`src/rtl/fifo_stream_pkg.sv`:
```
// Shared types for the FIFO-to-stream reader: skid buffer occupancy states and depth.
package fifo_stream_pkg;

    localparam int SKID_DEPTH = 2;
    localparam int OCC_W      = $clog2(SKID_DEPTH + 1);

    typedef enum logic [1:0] {
        BUF_EMPTY = 2'd0,
        BUF_ONE   = 2'd1,
        BUF_TWO   = 2'd2
    } buf_state_e;

endpackage

```
`src/rtl/stream_skid_buf.sv`:
```
// Two-entry in-order skid buffer; head entry drives the stream.
// Latency: push visible on o_valid/o_data the cycle after capture.
// Backpressure: holds head until i_pop; flush empties it and drops a same-cycle push.
module stream_skid_buf
    import fifo_stream_pkg::*;
#(
    parameter int DataWidth = 32
) (
    input  logic                 clk,
    input  logic                 i_rst,
    input  logic                 i_push,
    input  logic [DataWidth-1:0] i_push_data,
    input  logic                 i_pop,
    input  logic                 i_flush,
    output logic                 o_valid,
    output logic [DataWidth-1:0] o_data,
    output logic [OCC_W-1:0]     o_occ
);

    buf_state_e           state, state_next;
    logic [DataWidth-1:0] entry0, entry1;
    logic                 wr_head, wr_tail, shift;

    always_ff @(posedge clk or posedge i_rst) begin
        if (i_rst) state <= BUF_EMPTY;
        else       state <= state_next;
    end

    always_comb begin
        state_next = state;
        wr_head    = 1'b0;
        wr_tail    = 1'b0;
        shift      = 1'b0;
        case (state)
            BUF_EMPTY: begin
                if (i_push) begin
                    state_next = BUF_ONE;
                    wr_head    = 1'b1;
                end
            end
            BUF_ONE: begin
                if (i_push && !i_pop) begin
                    state_next = BUF_TWO;
                    wr_tail    = 1'b1;
                end else if (i_push && i_pop) begin
                    wr_head = 1'b1;
                end else if (i_pop) begin
                    state_next = BUF_EMPTY;
                end
            end
            BUF_TWO: begin
                if (i_pop) begin
                    shift = 1'b1;
                    if (i_push) wr_tail = 1'b1;
                    else        state_next = BUF_ONE;
                end
            end
            default: state_next = BUF_EMPTY;
        endcase
        if (i_flush) begin
            state_next = BUF_EMPTY;
            wr_head    = 1'b0;
            wr_tail    = 1'b0;
            shift      = 1'b0;
        end
    end

    always_ff @(posedge clk or posedge i_rst) begin
        if (i_rst) begin
            entry0 <= '0;
            entry1 <= '0;
        end else begin
            if (wr_head)    entry0 <= i_push_data;
            else if (shift) entry0 <= entry1;
            if (wr_tail)    entry1 <= i_push_data;
        end
    end

    always_comb begin
        o_occ = '0;
        case (state)
            BUF_ONE: o_occ = OCC_W'(1);
            BUF_TWO: o_occ = OCC_W'(2);
            default: o_occ = '0;
        endcase
    end

    assign o_valid = (state != BUF_EMPTY);
    assign o_data  = entry0;

    // The read-issue rule never lets a word land in a full buffer that is not draining.
    a_no_overflow: assert property (@(posedge clk) disable iff (i_rst)
        !(state == BUF_TWO && i_push && !i_pop && !i_flush));

endmodule

```
`src/rtl/fifo_stream_reader.sv`:
```
// Drains a registered-read FIFO into a valid/ready stream at up to 1 word/cycle.
// Latency: read strobe in cycle N, o_valid in cycle N+2 (one FIFO cycle, one capture cycle).
// Backpressure: reads are issued only when the skid buffer can absorb them; i_ready feeds the issue path.
module fifo_stream_reader
    import fifo_stream_pkg::*;
#(
    parameter int DataWidth  = 32,
    parameter int CountWidth = 16
) (
    input  logic                  clk,
    input  logic                  i_rst,
    output logic                  o_fifo_read,
    input  logic [DataWidth-1:0]  i_fifo_read_data,
    input  logic                  i_fifo_empty,
    input  logic                  i_flush,
    output logic                  o_valid,
    output logic [DataWidth-1:0]  o_data,
    input  logic                  i_ready,
    output logic [CountWidth-1:0] o_beat_count
);

    logic             inflight;
    logic             pop;
    logic [OCC_W-1:0] occ;
    logic [OCC_W:0]   pending;
    logic [OCC_W:0]   room_limit;

    assign pop = o_valid && i_ready;

    // Entries held plus the word in flight, less the one leaving now, must stay below depth.
    assign pending     = {1'b0, occ} + (OCC_W + 1)'(inflight);
    assign room_limit  = (OCC_W + 1)'(SKID_DEPTH) + (OCC_W + 1)'(pop);
    assign o_fifo_read = !i_rst && !i_flush && !i_fifo_empty && (pending < room_limit);

    always_ff @(posedge clk or posedge i_rst) begin
        if (i_rst) inflight <= 1'b0;
        else       inflight <= o_fifo_read;
    end

    always_ff @(posedge clk or posedge i_rst) begin
        if (i_rst)                 o_beat_count <= '0;
        else if (pop && !i_flush)  o_beat_count <= o_beat_count + CountWidth'(1);
    end

    stream_skid_buf #(
        .DataWidth(DataWidth)
    ) u_skid (
        .clk        (clk),
        .i_rst      (i_rst),
        .i_push     (inflight),
        .i_push_data(i_fifo_read_data),
        .i_pop      (pop),
        .i_flush    (i_flush),
        .o_valid    (o_valid),
        .o_data     (o_data),
        .o_occ      (occ)
    );

endmodule

```
`config.mk`:
```
export PLATFORM = asap7
export DESIGN_NAME = fifo_stream_reader
export DESIGN_NICKNAME = d
export VERILOG_FILES = /design/src/rtl/fifo_stream_pkg.sv /design/src/rtl/stream_skid_buf.sv /design/src/rtl/fifo_stream_reader.sv
export SDC_FILE = /design/constraint.sdc
export NUM_CORES = 1
export LEC_CHECK = 0
export ABC_AREA = 1
export BUFFER_PORTS_ARGS = -buffer_cell BUFx2_ASAP7_75t_R
export CORE_ASPECT_RATIO = 1.5
export CORE_MARGIN = 1
export CORE_UTILIZATION = 57
export CORNER = TC
export DETAILED_ROUTE_END_ITERATION = 12
export PLACE_DENSITY = 0.82
export SYNTH_ARGS = -nofsm -noshare
export SYNTH_HDL_FRONTEND = slang
export SYNTH_SLANG_ARGS = --single-unit
```
`constraint.sdc`:
```
# times in ps, capacitances in fF
create_clock -name clk -period 380 [get_ports clk]
set_clock_uncertainty 15 [all_clocks]
set_input_delay 19 -clock clk [delete_from_list [all_inputs] [get_ports clk]]
set_output_delay 19 -clock clk [all_outputs]
set_load 0.5 [all_outputs]
```
==> results of run 1 <==
flip-flops by register name, indices dropped and copies added, names as in the netlist:
register	count
inflight	1
u_skid.state	2
u_skid.o_data	32
o_beat_count	16
u_skid.entry1	32
worst paths after layout:
check | to | cells after the start
setup / recovery | u_skid.o_data[28] | 5
hold / removal | o_beat_count[9] | 4
setup reg to reg | u_skid.o_data[28] | 5
hold reg to reg | u_skid.o_data[14] | 3
max in group asynchronous | u_skid.o_data[17] | 5
min in group clk | u_skid.state[0] | 5
metrics by stage:
stage	worst slack [ps]	power, mW	utilization	instances
after floorplan	87.8	0.549	-	555
after global placement	75.4	0.613	0.681	724
after detailed placement	67.2	0.620	0.681	724
after CTS	64.9	0.790	0.759	842
after global routing	52.1	0.818	0.759	842
final	56.1	0.788	0.759	842
per-layer routing:
layer  share of wire  global-route usage  vias to the layer above  routed length (um)
M7                 0                   0                        -                   0
M6                 0                   0                        0                   0
M5             0.047              0.0409                        0                  62
M4             0.085              0.0233                       66                 111
M3              0.57               0.227                      292                 742
M2              0.30               0.195                     2609                 397
M1                 -                   -                     1906                   -
synthesized netlist by cell type, drive strengths merged:
| cell type | number |
|---|---|
| OAI21 | 35 |
| AND3 | 2 |
| BUF | 25 |
| XOR2 | 12 |
| NAND2 | 53 |
| AOI22 | 32 |
| NAND3 | 35 |
| OA211 | 1 |
| AND2 | 4 |
| TIEHI | 1 |
| NOR3 | 3 |
| OA21 | 2 |
| AOI211 | 1 |
| AO21 | 4 |
| AOI21 | 34 |
| DFFASRHQN | 83 |
| NOR2 | 23 |
| INV | 123 |
logic make-up after synthesis:
kind of cell    count (synthesis)  synth area share
buf+inv                       148             0.113
compound gates                109             0.199
simple gates                  120             0.198
flops                          83             0.462
xor+xnor                       12            0.0282
other cells                     1          0.000642
area by class of cell:
type | instances | area, um2 | share of cell area
inverters | 123 | 5.44 | 0.0611
repair buffers | 199 | 14.9 | 0.168
tie cells | 83 | 3.63 | 0.0408
clock inverters | 1 | 0.0729 | 0.000820
well taps | 98 | 2.86 | 0.0321
multi-input cells | 241 | 29.0 | 0.326
flip-flops and latches | 83 | 31.5 | 0.354
clock buffers | 14 | 1.55 | 0.0174
power by group:
part	leakage [nW]	switching, mW	internal (mW)	total, mW
combinational	43.7	0.160	0.133	0.293
clock	1.97	0.0837	0.0734	0.157
sequential	14.3	0.0262	0.312	0.338
worst reg2reg max path: stages, from the launching register on:
cell and delay, ps:
DFFASRHQNx1_ASAP7_75t_R 87, NAND2x1_ASAP7_75t_R 24, AOI211x1_ASAP7_75t_R 21, BUFx6f_ASAP7_75t_R 58, AOI21x1_ASAP7_75t_R 75, AOI22x1_ASAP7_75t_R 23
==> metrics list, run 1 <==
- Setup repair after global routing left no endpoint under its margin.
- The number of gates resized after CTS was 0.
* Number of slew-limit violations in the final report: 0
- At the end of routability-driven placement, the weighted congestion stood at 0.530.
- Cell family with the largest share of critical-path delay: flip-flops
* Delay contributed by the slowest stage of the critical path: 87 ps
- 0 antenna diodes ended up in the layout.
- The tool flagged a number of max-cap violations equal to 0.
- Fraction of layout cells with a size suffix above 1: 0.323
* Largest fanout on the critical path: 64
* Clock tree from TritonCTS: built
- The analysis attributes to cell leakage a power of 59.9 nW.
- Data arrives at the worst endpoint at 351 ps.
- Counting every sink on the clock net gives 83.
* Measured slew at the worst slew-check pin: 186 ps
* Number of buffers inserted by port buffering: 86
- The die covers approximately 170 um2.
- Pin placement for this block handled 87 I/O pins.
- Die Y-Extent: 15.4 um
* Final hold violation count: 0
* Clk Latency, worst-skew pair: 64 ps
* Wire length of the first global-routing pass: 2230 um
- Across all hold checks on the routed design, the worst slack comes to 5.49 ps.
- Instance area at placement: 79.8 um2
- The flow ran to the end, and the final reports show no timing, DRC or antenna violations.
- H-tree lvl count: 3
- Number of buffers created by CTS: 9
- Kind of critical path: flop to flop
- Hold buffers post-CTS: approximately 100
- Dividing the detail-routed wire length by the instance count gives between 1.5 and 2 um.
- Total global-route track usage: 0.100
- Post-synthesis instance area: 68.2 um2
- Power spread over the standard cell area amounts to 8860 nW/um2.
- Clock tree synthesis selected as its root buffer the cell BUFx4_ASAP7_75t_R.
- Placement Rows: 49
* Type of the tightest min-delay check: input port to async pin
- In this run the standard cell core region covers 117 um2.
* Highest attainable clock frequency: roughly 3000 MHz
- The cell count after synthesis came out at 473.
- Total of fill cells in the finished design: 563
- Vias in the first global route: 4874
- Via total after detailed routing: about 5000
- Finished Cell Area: 88.9 um2
- Final period utilization: 0.852
- For this run, the number of Yosys warnings is 1.
- STA classifies the critical path startpoint as a flop.
* Number of nets in the layout: 777
- For the finished layout, the period the worst path requires is 324 ps.
- Entering global routing, the biggest net connects 65 pins.
- Global routing finished with a remaining overflow of 0.
- DRT antenna net count: 0
* Endpoint required time on the critical path: 407 ps
- Beginning of the critical path: u_skid.state[1]
* Horizontal die dimension: 10.9 um
* Worst slew margin relative to its limit: 0.418
* Via-per-instance ratio: 5.79
- The detailed router finished its first iteration with 84 violations.
- Synth area leaders: DFFASRHQNx1_ASAP7_75t_R 46%, NAND3x1_ASAP7_75t_R 8.2%, INVx1_ASAP7_75t_R 7.7%
- Post-synthesis area per instance: 0.144 um2
- CTS Buffer Depth: 2
- Before antenna repair, the detailed router went through 4 iterations.
- Summed over all nets, the half-perimeter wirelength after detailed placement is 897 um.
- Most common library cell in the layout ignoring fill and taps: BUFx2_ASAP7_75t_R
- Synthesis inferred 83 register bits.
* Distinct cells, synth: 25
- Leading cell types in the layout, fill and taps excluded: 192 x BUFx2_ASAP7_75t_R, 119 x INVx1_ASAP7_75t_R, 83 x DFFASRHQNx1_ASAP7_75t_R, 83 x TIEHIx1_ASAP7_75t_R, 52 x NAND2x1_ASAP7_75t_R
* Clock edge transition at the registers on the reported setup and hold paths: 23 ps
* Critical R2R Launch: u_skid.state[1]
- Initial Util: 0.582
* DRC violations left: 0
- The number of setup buffers added after CTS is 0.
- Setup crit end kind: flop
- Setup violations remaining at the end of the flow were counted as 0.
- Total wire length: ~1300 um
- Synthesis-to-finish area growth: 30.5%
* Top cell type's share of synthesized area: 0.462
- The signal on the critical path passes through NAND2x1, AOI211x1, BUFx6f, AOI21x1, AOI22x1.
* Number of buffer and inverter instances along the worst setup path: 1
* Worst-path cell with the longest stage delay: DFFASRHQNx1_ASAP7_75t_R
- Summed over all instances, the cell type with the most area after synthesis is DFFASRHQNx1_ASAP7_75t_R.
- In this run the register-to-register setup slack is 56 ps.
* Total negative slack: 0 ps
- Of the synthesized area, sequential elements account for 0.462.
* Worst vdd rail ir drop: 0.00267 V
Power figures use the tool's default switching activity.
==> inputs of run 2 (changes only) <==
--- a/config.mk
+++ b/config.mk
@@ -9,10 +9,13 @@
 export BUFFER_PORTS_ARGS = -buffer_cell BUFx2_ASAP7_75t_R
 export CORE_ASPECT_RATIO = 1.5
 export CORE_MARGIN = 1
-export CORE_UTILIZATION = 57
+export CORE_UTILIZATION = 58
 export CORNER = TC
 export DETAILED_ROUTE_END_ITERATION = 12
+export HOLD_SLACK_MARGIN = 15.0
 export PLACE_DENSITY = 0.82
 export SYNTH_ARGS = -nofsm -noshare
 export SYNTH_HDL_FRONTEND = slang
+export SYNTH_HIERARCHICAL = 1
+export SYNTH_MINIMUM_KEEP_SIZE = 0
 export SYNTH_SLANG_ARGS = --single-unit
==> run 2 against run 1 <==
Die area increased by 10%. Sequential power is 25% higher. Global-route usage increased by 1.2 points. Worst hold slack improved by 13 ps. Clock power grew 4%. Largest cell class is now multi-input combinational cells.
==> metrics list, run 2 <==
- Antenna diode instance count: 0
- Largest net degree at the start of global routing: 67
- Of all nets on the critical path, the largest fanout is 32.
- The worst path meets setup with 15.7 ps of slack.
* Horizontal die dimension: 11.5 um
- Measured slew at the worst slew-check pin: 145 ps
- In the routed design, unresolved DRC markers number 0.
- The via count of the first global-routing pass is 5583.
- For the worst-skew pair, the clock arrives at the later sink with an insertion delay of approximately 64 ps.
* Core Util, Final: 0.786
- For this run, the number of Yosys warnings is 33.
- Of the post-synthesis cell area, the dominant cell type holds 0.404.
* CTS Buffer Depth: 2
- The synthesized netlist occupies a cell area of 78.0 um2.
* Wire length of the first global-routing pass: 2690 um
* Final hold violation count: 0
* DRT antenna net count: 0
* Placement Rows: 52
* Total global-route track usage: 0.112
* Run status: complete, no violations
- Sorting the synthesized cells by how often they occur yields 90 x INVx1_ASAP7_75t_R, 83 x DFFASRHQNx1_ASAP7_75t_R, 59 x NAND2x1_ASAP7_75t_R.
- Count of non-filler cells in the finished layout: 937
* Inst Count DP: 748
- The first detailed-routing pass ran for 4 iterations.
- For this run, the post-layout net count is between 800 and 900.
- Clock tree synthesis inserted a total of 9 buffers.
* Max-capacitance violation count: 0
* Synthesis-to-finish area growth: 33.0%
- Power after layout: around 1.1 mW
- Total setup violations reported at the end of the flow: 0
- Area of all sequential standard cells: 31.5 um2
* #FFs+latches synth: 83
* Most common library cell in the layout ignoring fill and taps: BUFx2_ASAP7_75t_R
* Die Y-Extent: 16.2 um
- Number of buffers inserted by port buffering: 86
* Number of slew-limit violations in the final report: 0
- After legalization and detailed placement, the total HPWL measured 1040 um.
- Of the cells placed in the final design, the portion with a size suffix greater than 1 is 0.442.
- After detailed placement, the total cell area comes to approximately 89 um2.
- After detailed routing, the average wire length per cell comes to 1.80 um.
- Pre-CTS setup slack: between 4 and 5 ps
* Post-synthesis area per instance: 0.158 um2
* Final critical delay including setup and external delays: 364 ps
- In the post-synthesis netlist, the biggest area contributors are DFFASRHQNx1_ASAP7_75t_R 40%, NAND3x1_ASAP7_75t_R 10%, NAND3x2_ASAP7_75t_R 8.2%.
- Total of fill cells in the finished design: 521
* Final period utilization: 0.959
- Count of boundary I/O pins: 87
- Cells after Synth: a little under 500
* Number of DRC violations after detailed-routing iteration 0: roughly 120
* Most common cell in the netlist: INVx1_ASAP7_75t_R
- Die outline area: roughly 190 um2
* Total wire length: 1690 um
- Footprint of the multi-input gates: a little under 40 um2
- H-tree lvl count: 3
* Most instantiated flip-flop cell in the synthesis netlist: DFFASRHQNx1_ASAP7_75t_R
* Ys async rst share: 1.00
* Post-synthesis cell type with the largest combined area: DFFASRHQNx1_ASAP7_75t_R
* Worst slew margin relative to its limit: 0.546
- Clock tree synthesis selected as its root buffer the cell BUFx4_ASAP7_75t_R.
- Endpoint required time on the critical path: 412 ps
* Power per standard cell area: 10700 nW/um2
* Sequential fraction of the synthesis area: 0.404
* Data arrival time of the critical path: 397 ps
* Startpoint type of the worst setup path: flop
- Leading cell types in the layout, fill and taps excluded: 261 x BUFx2_ASAP7_75t_R, 88 x INVx1_ASAP7_75t_R, 83 x DFFASRHQNx1_ASAP7_75t_R, 83 x TIEHIx1_ASAP7_75t_R, 59 x NAND2x1_ASAP7_75t_R
- Standard cell core area: 132 um2
- Worst vdd rail ir drop: ~0.0035 V
- Finished Cell Area: just over 100 um2
- In the final timing run, aggregate negative setup slack is 0 ps.
* Hold slack: 18.8 ps
* RSZ-0062 raised after global routing: no
- Derived from the worst setup path, the maximum achievable clock frequency is about 2700 MHz.
- The tightest min-delay check is of the input port to flop type.
- For this configuration, the core starts out at a cell density of 0.591.
- Final Wtd Congestion: roughly 0.56
* Leakage dissipation: approximately 76 nW
* Via-per-instance ratio: 6.05
- Clock edge transition at the registers on the reported setup and hold paths: 25 ps
* Clock tree from TritonCTS: built
- Via total after detailed routing: 5667
- The worst setup path is captured at a flop.
* Clock sink count: 83
* Total global routing overflow: 0
* Kind of critical path: flop to flop
- Distinct cells, synth: 30
## run 2: cell count changes after synthesis, sizes merged, moves of 2 or more
cell,change
XOR2,-2
NOR2,+2
AOI21,-26
OA21,-2
NAND3,+37
INV,-25
AO21,-2
BUF,+3
NAND2,+31
## run 2: area by class of cell
type,instances,share of cell area
clock buffers,13,0.0139
clock inverters,3,0.00239
inverters,98,0.0436
multi-input cells,281,0.377
flip-flops and latches,83,0.303
well taps,104,0.0292
tie cells,83,0.0350
repair buffers,272,0.196
## run 2: path summary, 6_finish.rpt
kind / startpoint / endpoint / slack, ps / cells past startpoint
max: u_skid/state[0] / u_skid/entry1[11] / 16 / 9
min: i_ready / inflight / 19 / 5
max reg2reg: u_skid/state[0] / u_skid/entry1[11] / 16 / 9
min reg2reg: o_beat_count[15] / o_beat_count[15] / 47 / 1
max in group asynchronous: i_rst / u_skid/o_data[16] / 265 / 7
min in group asynchronous: i_rst / o_beat_count[0] / 26 / 5
## run 2: timing repair
action | CTS | global route
hold buffers | 154 | 19
endpoints found under the setup margin | 0 | 63
setup buffers | 0 | 0
hold endpoints to repair | 158 | 100
gates resized for setup | 0 | 2
## run 2: cells by family after synthesis
| family | count (synthesis) | share of synthesized area |
|---|---|---|
| buffers and inverters | 126 | 0.0943 |
| other | 2 | 0.00112 |
| DFF | 83 | 0.404 |
| and+or+nand+nor | 192 | 0.349 |
| xor gates and xnor gates | 11 | 0.0230 |
| AOI/OAI and AO/OA | 78 | 0.129 |
## run 2: report_power, final
part / leakage [nW] / switching [mW] / internal (mW) / total, mW
Combinational: 60.8 / 0.296 / 0.230 / 0.526
Clock: 2.04 / 0.0919 / 0.0713 / 0.163
Sequential: 13.4 / 0.0407 / 0.381 / 0.421
Total: 76.2 / 0.429 / 0.682 / 1.11
## run 2: routing by layer
metal	vias up	global-route usage	wire, um
M5	0	0.0402	66
M3	379	0.257	962
M6	0	0	0
M4	69	0.0257	161
M1	2111	-	-
M2	3108	0.221	497
M7	-	0	0
## run 2: worst max-delay path, cell delays in order, from the launching register on
cell and delay (ps):
DFFASRHQNx1_ASAP7_75t_R 65, NAND2x1_ASAP7_75t_R 25, NAND2x1_ASAP7_75t_R 33, INVx2_ASAP7_75t_R 28
NOR2x1_ASAP7_75t_R 26, NAND3x2_ASAP7_75t_R 20, INVx3_ASAP7_75t_R 48, OAI21x1_ASAP7_75t_R 22
BUFx2_ASAP7_75t_R 26, NAND2x1_ASAP7_75t_R 13
==> inputs of run 3 (changes only) <==
--- a/config.mk
+++ b/config.mk
@@ -7,13 +7,15 @@
 export LEC_CHECK = 0
 export ABC_AREA = 1
 export BUFFER_PORTS_ARGS = -buffer_cell BUFx2_ASAP7_75t_R
+export CELL_PAD_IN_SITES_DETAIL_PLACEMENT = 0
+export CELL_PAD_IN_SITES_GLOBAL_PLACEMENT = 2
 export CORE_ASPECT_RATIO = 1.5
 export CORE_MARGIN = 1
-export CORE_UTILIZATION = 58
+export CORE_UTILIZATION = 40
 export CORNER = TC
 export DETAILED_ROUTE_END_ITERATION = 12
 export HOLD_SLACK_MARGIN = 15.0
-export PLACE_DENSITY = 0.82
+export PLACE_DENSITY_LB_ADDON = 0.1
 export SYNTH_ARGS = -nofsm -noshare
 export SYNTH_HDL_FRONTEND = slang
 export SYNTH_HIERARCHICAL = 1
==> run 3 against run 2 <==
Via count fell by 5.3%. Critical path depth rose by 1. Clock power rose by 3%. Die area rose by 38%. Design area fell by 0.11%. Wire length fell by 2.8%. Combinational power barely moved. Fmax rose by 2.8%.
==> metrics list, run 3 (synthesis gave the netlist of run 2 again) <==
- Via-per-instance ratio: 5.69
* Total negative slack: 0 ps
- GR Util M3: 0.184
- Horizontal die dimension: 13.4 um
* Inst Count DP: 772
- The flow ran to the end, and the final reports show no timing, DRC or antenna violations.
- Vias in the first global route: 5577
- Highest attainable clock frequency: ~2800 MHz
- The congestion estimate from routability-driven global placement came to 0.515.
- Max-capacitance violation count: 0
- Entering global routing, the biggest net connects 35 pins.
* GRT Max-Usage Layer: M3
- Compared with the post-synthesis result, the final layout area differs by 32.9%.
- The H-tree was split into 3 levels.
- Setup crit end kind: flop
* Wire length of the first global-routing pass: 2710 um
- The setup check on the worst reg-to-reg path leaves a slack of around 26 ps.
- Master cell of the clock root buffer: BUFx4_ASAP7_75t_R
- Pre-CTS setup slack: 6.41 ps
- Global routing usage on M2: 0.169
- Finished Cell Area: 104 um2
* Clk Latency, worst-skew pair: 66 ps
- For this configuration, the core starts out at a cell density of 0.404.
- Leaving out fill and tap cells, the most frequent cell in the layout is BUFx2_ASAP7_75t_R.
- RSZ-0062 raised after global routing: no
- Total global-route track usage: 0.0840
- Die outline area: 256 um2
- Total wire length: between 1500 and 2000 um
* Post-CTS setup buffer count: 0
- Across the VDD grid, the largest voltage drop is 0.00321 V.
- Data on the critical path arrives at its endpoint at 390 ps.
- The finished layout holds 943 standard cells, fillers aside.
* Largest fanout on the critical path: 11
- Power after layout: ~1.1 mW
- Number of nets in the layout: 849
- The layout has around 1100 filler cells.
- TritonCTS created 9 clock buffers.
* Instance area at placement: around 90 um2
- The min-delay analysis places its worst path in the category input port to async pin.
- Routed length per instance: 1.74 um
* Number of buffers inserted by port buffering: 86
- Power per standard cell area: 10800 nW/um2
* Leading cell types in the layout, fill and taps excluded: 242 x BUFx2_ASAP7_75t_R, 88 x INVx1_ASAP7_75t_R, 83 x DFFASRHQNx1_ASAP7_75t_R, 83 x TIEHIx1_ASAP7_75t_R, 59 x NAND2x1_ASAP7_75t_R
- Setup violations remaining at the end of the flow were counted as 0.
* Measured slew at the worst slew-check pin: 160 ps
- Clock tree synthesis found a total of 83 sinks.
- The floorplan step set the die height to between 15 and 20 um.
- The worst pin sits at a relative slew slack of 0.499.
* M4 demand-to-capacity share in global routing: 0.0281
* Critical R2R Launch: u_skid/state[0]
- The critical path is of the flop to flop type.
* Worst-case reg-to-reg path depth: 10
- Placement Rows: between 60 and 70
- Antenna diode instance count: 0
* Endpoint required time on the critical path: 415 ps
* Clock tree from TritonCTS: built
- Clock edge transition at the registers on the reported setup and hold paths: 26 ps
- In the routed design, unresolved DRC markers number 0.
* Standard cell core area: around 190 um2
* Startpoint type of the worst setup path: flop
- Counting along the longest clock path gives a buffer depth of 2.
* Final hold violation count: 0
* Number of DRC violations after detailed-routing iteration 0: 75
- Via total after detailed routing: 5367
- Terminus of the critical flop-to-flop path: u_skid/entry1[0]
* Number of slew-limit violations in the final report: 0
- The worst path in the final design needs a cycle of 354 ps, including I/O delays and setup.
- Fraction of layout cells with a size suffix above 1: 0.431
- The analysis attributes to cell leakage a power of 75.0 nW.
- Final period utilization: 0.933
* Dpl hpwl: 1090 um
- DRT antenna net count: 0
* Count of TritonRoute iterations in the first routing pass: 4
* Count of boundary I/O pins: 87
* Worst setup margin: 25.5 ps
* Total global routing overflow: 0
## run 3: cell types whose count changed in the layout (fill, tap and decap cells not counted), sizes merged
cell	before	now
BUF	285	269
## run 3: worst max-delay path by stage
| stage | startpoint | cells after the start | endpoint |
|---|---|---|---|
| CTS | u_skid/state[1] | 10 | u_skid/entry1[15] |
| finish | u_skid/state[0] | 10 | u_skid/entry1[0] |
| global route | u_skid/state[1] | 10 | u_skid/entry1[0] |
| global placement | u_skid/state[1] | 8 | u_skid/o_data[27] |
| floorplan | u_skid/state[1] | 11 | u_skid/o_data[0] |
| detailed placement | u_skid/state[1] | 8 | u_skid/o_data[20] |
## run 3: layout make-up
type | count | area [um2] | share of cell area
clock buffers | 13 | 1.52 | 0.0146
multi-input cells | 281 | 39.1 | 0.377
tie cells | 83 | 3.63 | 0.0350
repair buffers | 256 | 19.5 | 0.188
well taps | 126 | 3.67 | 0.0355
flip-flops and latches | 83 | 31.5 | 0.304
clock inverters | 3 | 0.248 | 0.00239
inverters | 98 | 4.53 | 0.0438
## run 3: critical path, stage by stage (launching register included)
cell	delay (ps)
DFFASRHQNx1_ASAP7_75t_R	65
NAND2x1_ASAP7_75t_R	24
NAND2x1_ASAP7_75t_R	32
INVx2_ASAP7_75t_R	27
NAND2x2_ASAP7_75t_R	24
NOR2x2_ASAP7_75t_R	17
NAND2x2_ASAP7_75t_R	39
BUFx6f_ASAP7_75t_R	40
NAND3x1_ASAP7_75t_R	14
NAND2x1_ASAP7_75t_R	12
BUFx2_ASAP7_75t_R	18
## run 3: repair_timing
action                                  CTS  global route
hold buffers                            155             0
endpoints found under the hold margin   126             0
endpoints found under the setup margin    0            39
gates resized for setup                   0             3
## run 3: where the power goes
part	switching, mW	leakage, nW	internal, mW
sequential	0.0377	13.4	0.381
clock	0.0931	2.14	0.0750
combinational	0.289	59.4	0.239
## run 3: per-layer routing
metal	routed length, um	up-vias
M1	-	2074
M2	574	3026
M3	891	205
M4	125	60
M5	48	2
M6	1	0
M7	0	-
## run 3: metrics by stage
| stage | util | hold WS (ps) |
|---|---|---|
| after floorplan | - | 5.40 |
| after global placement | 0.469 | 27.3 |
| after detailed placement | 0.469 | 27.6 |
| after CTS | 0.537 | 16.6 |
| after global routing | 0.537 | 17.4 |
| final | 0.537 | 19.3 |
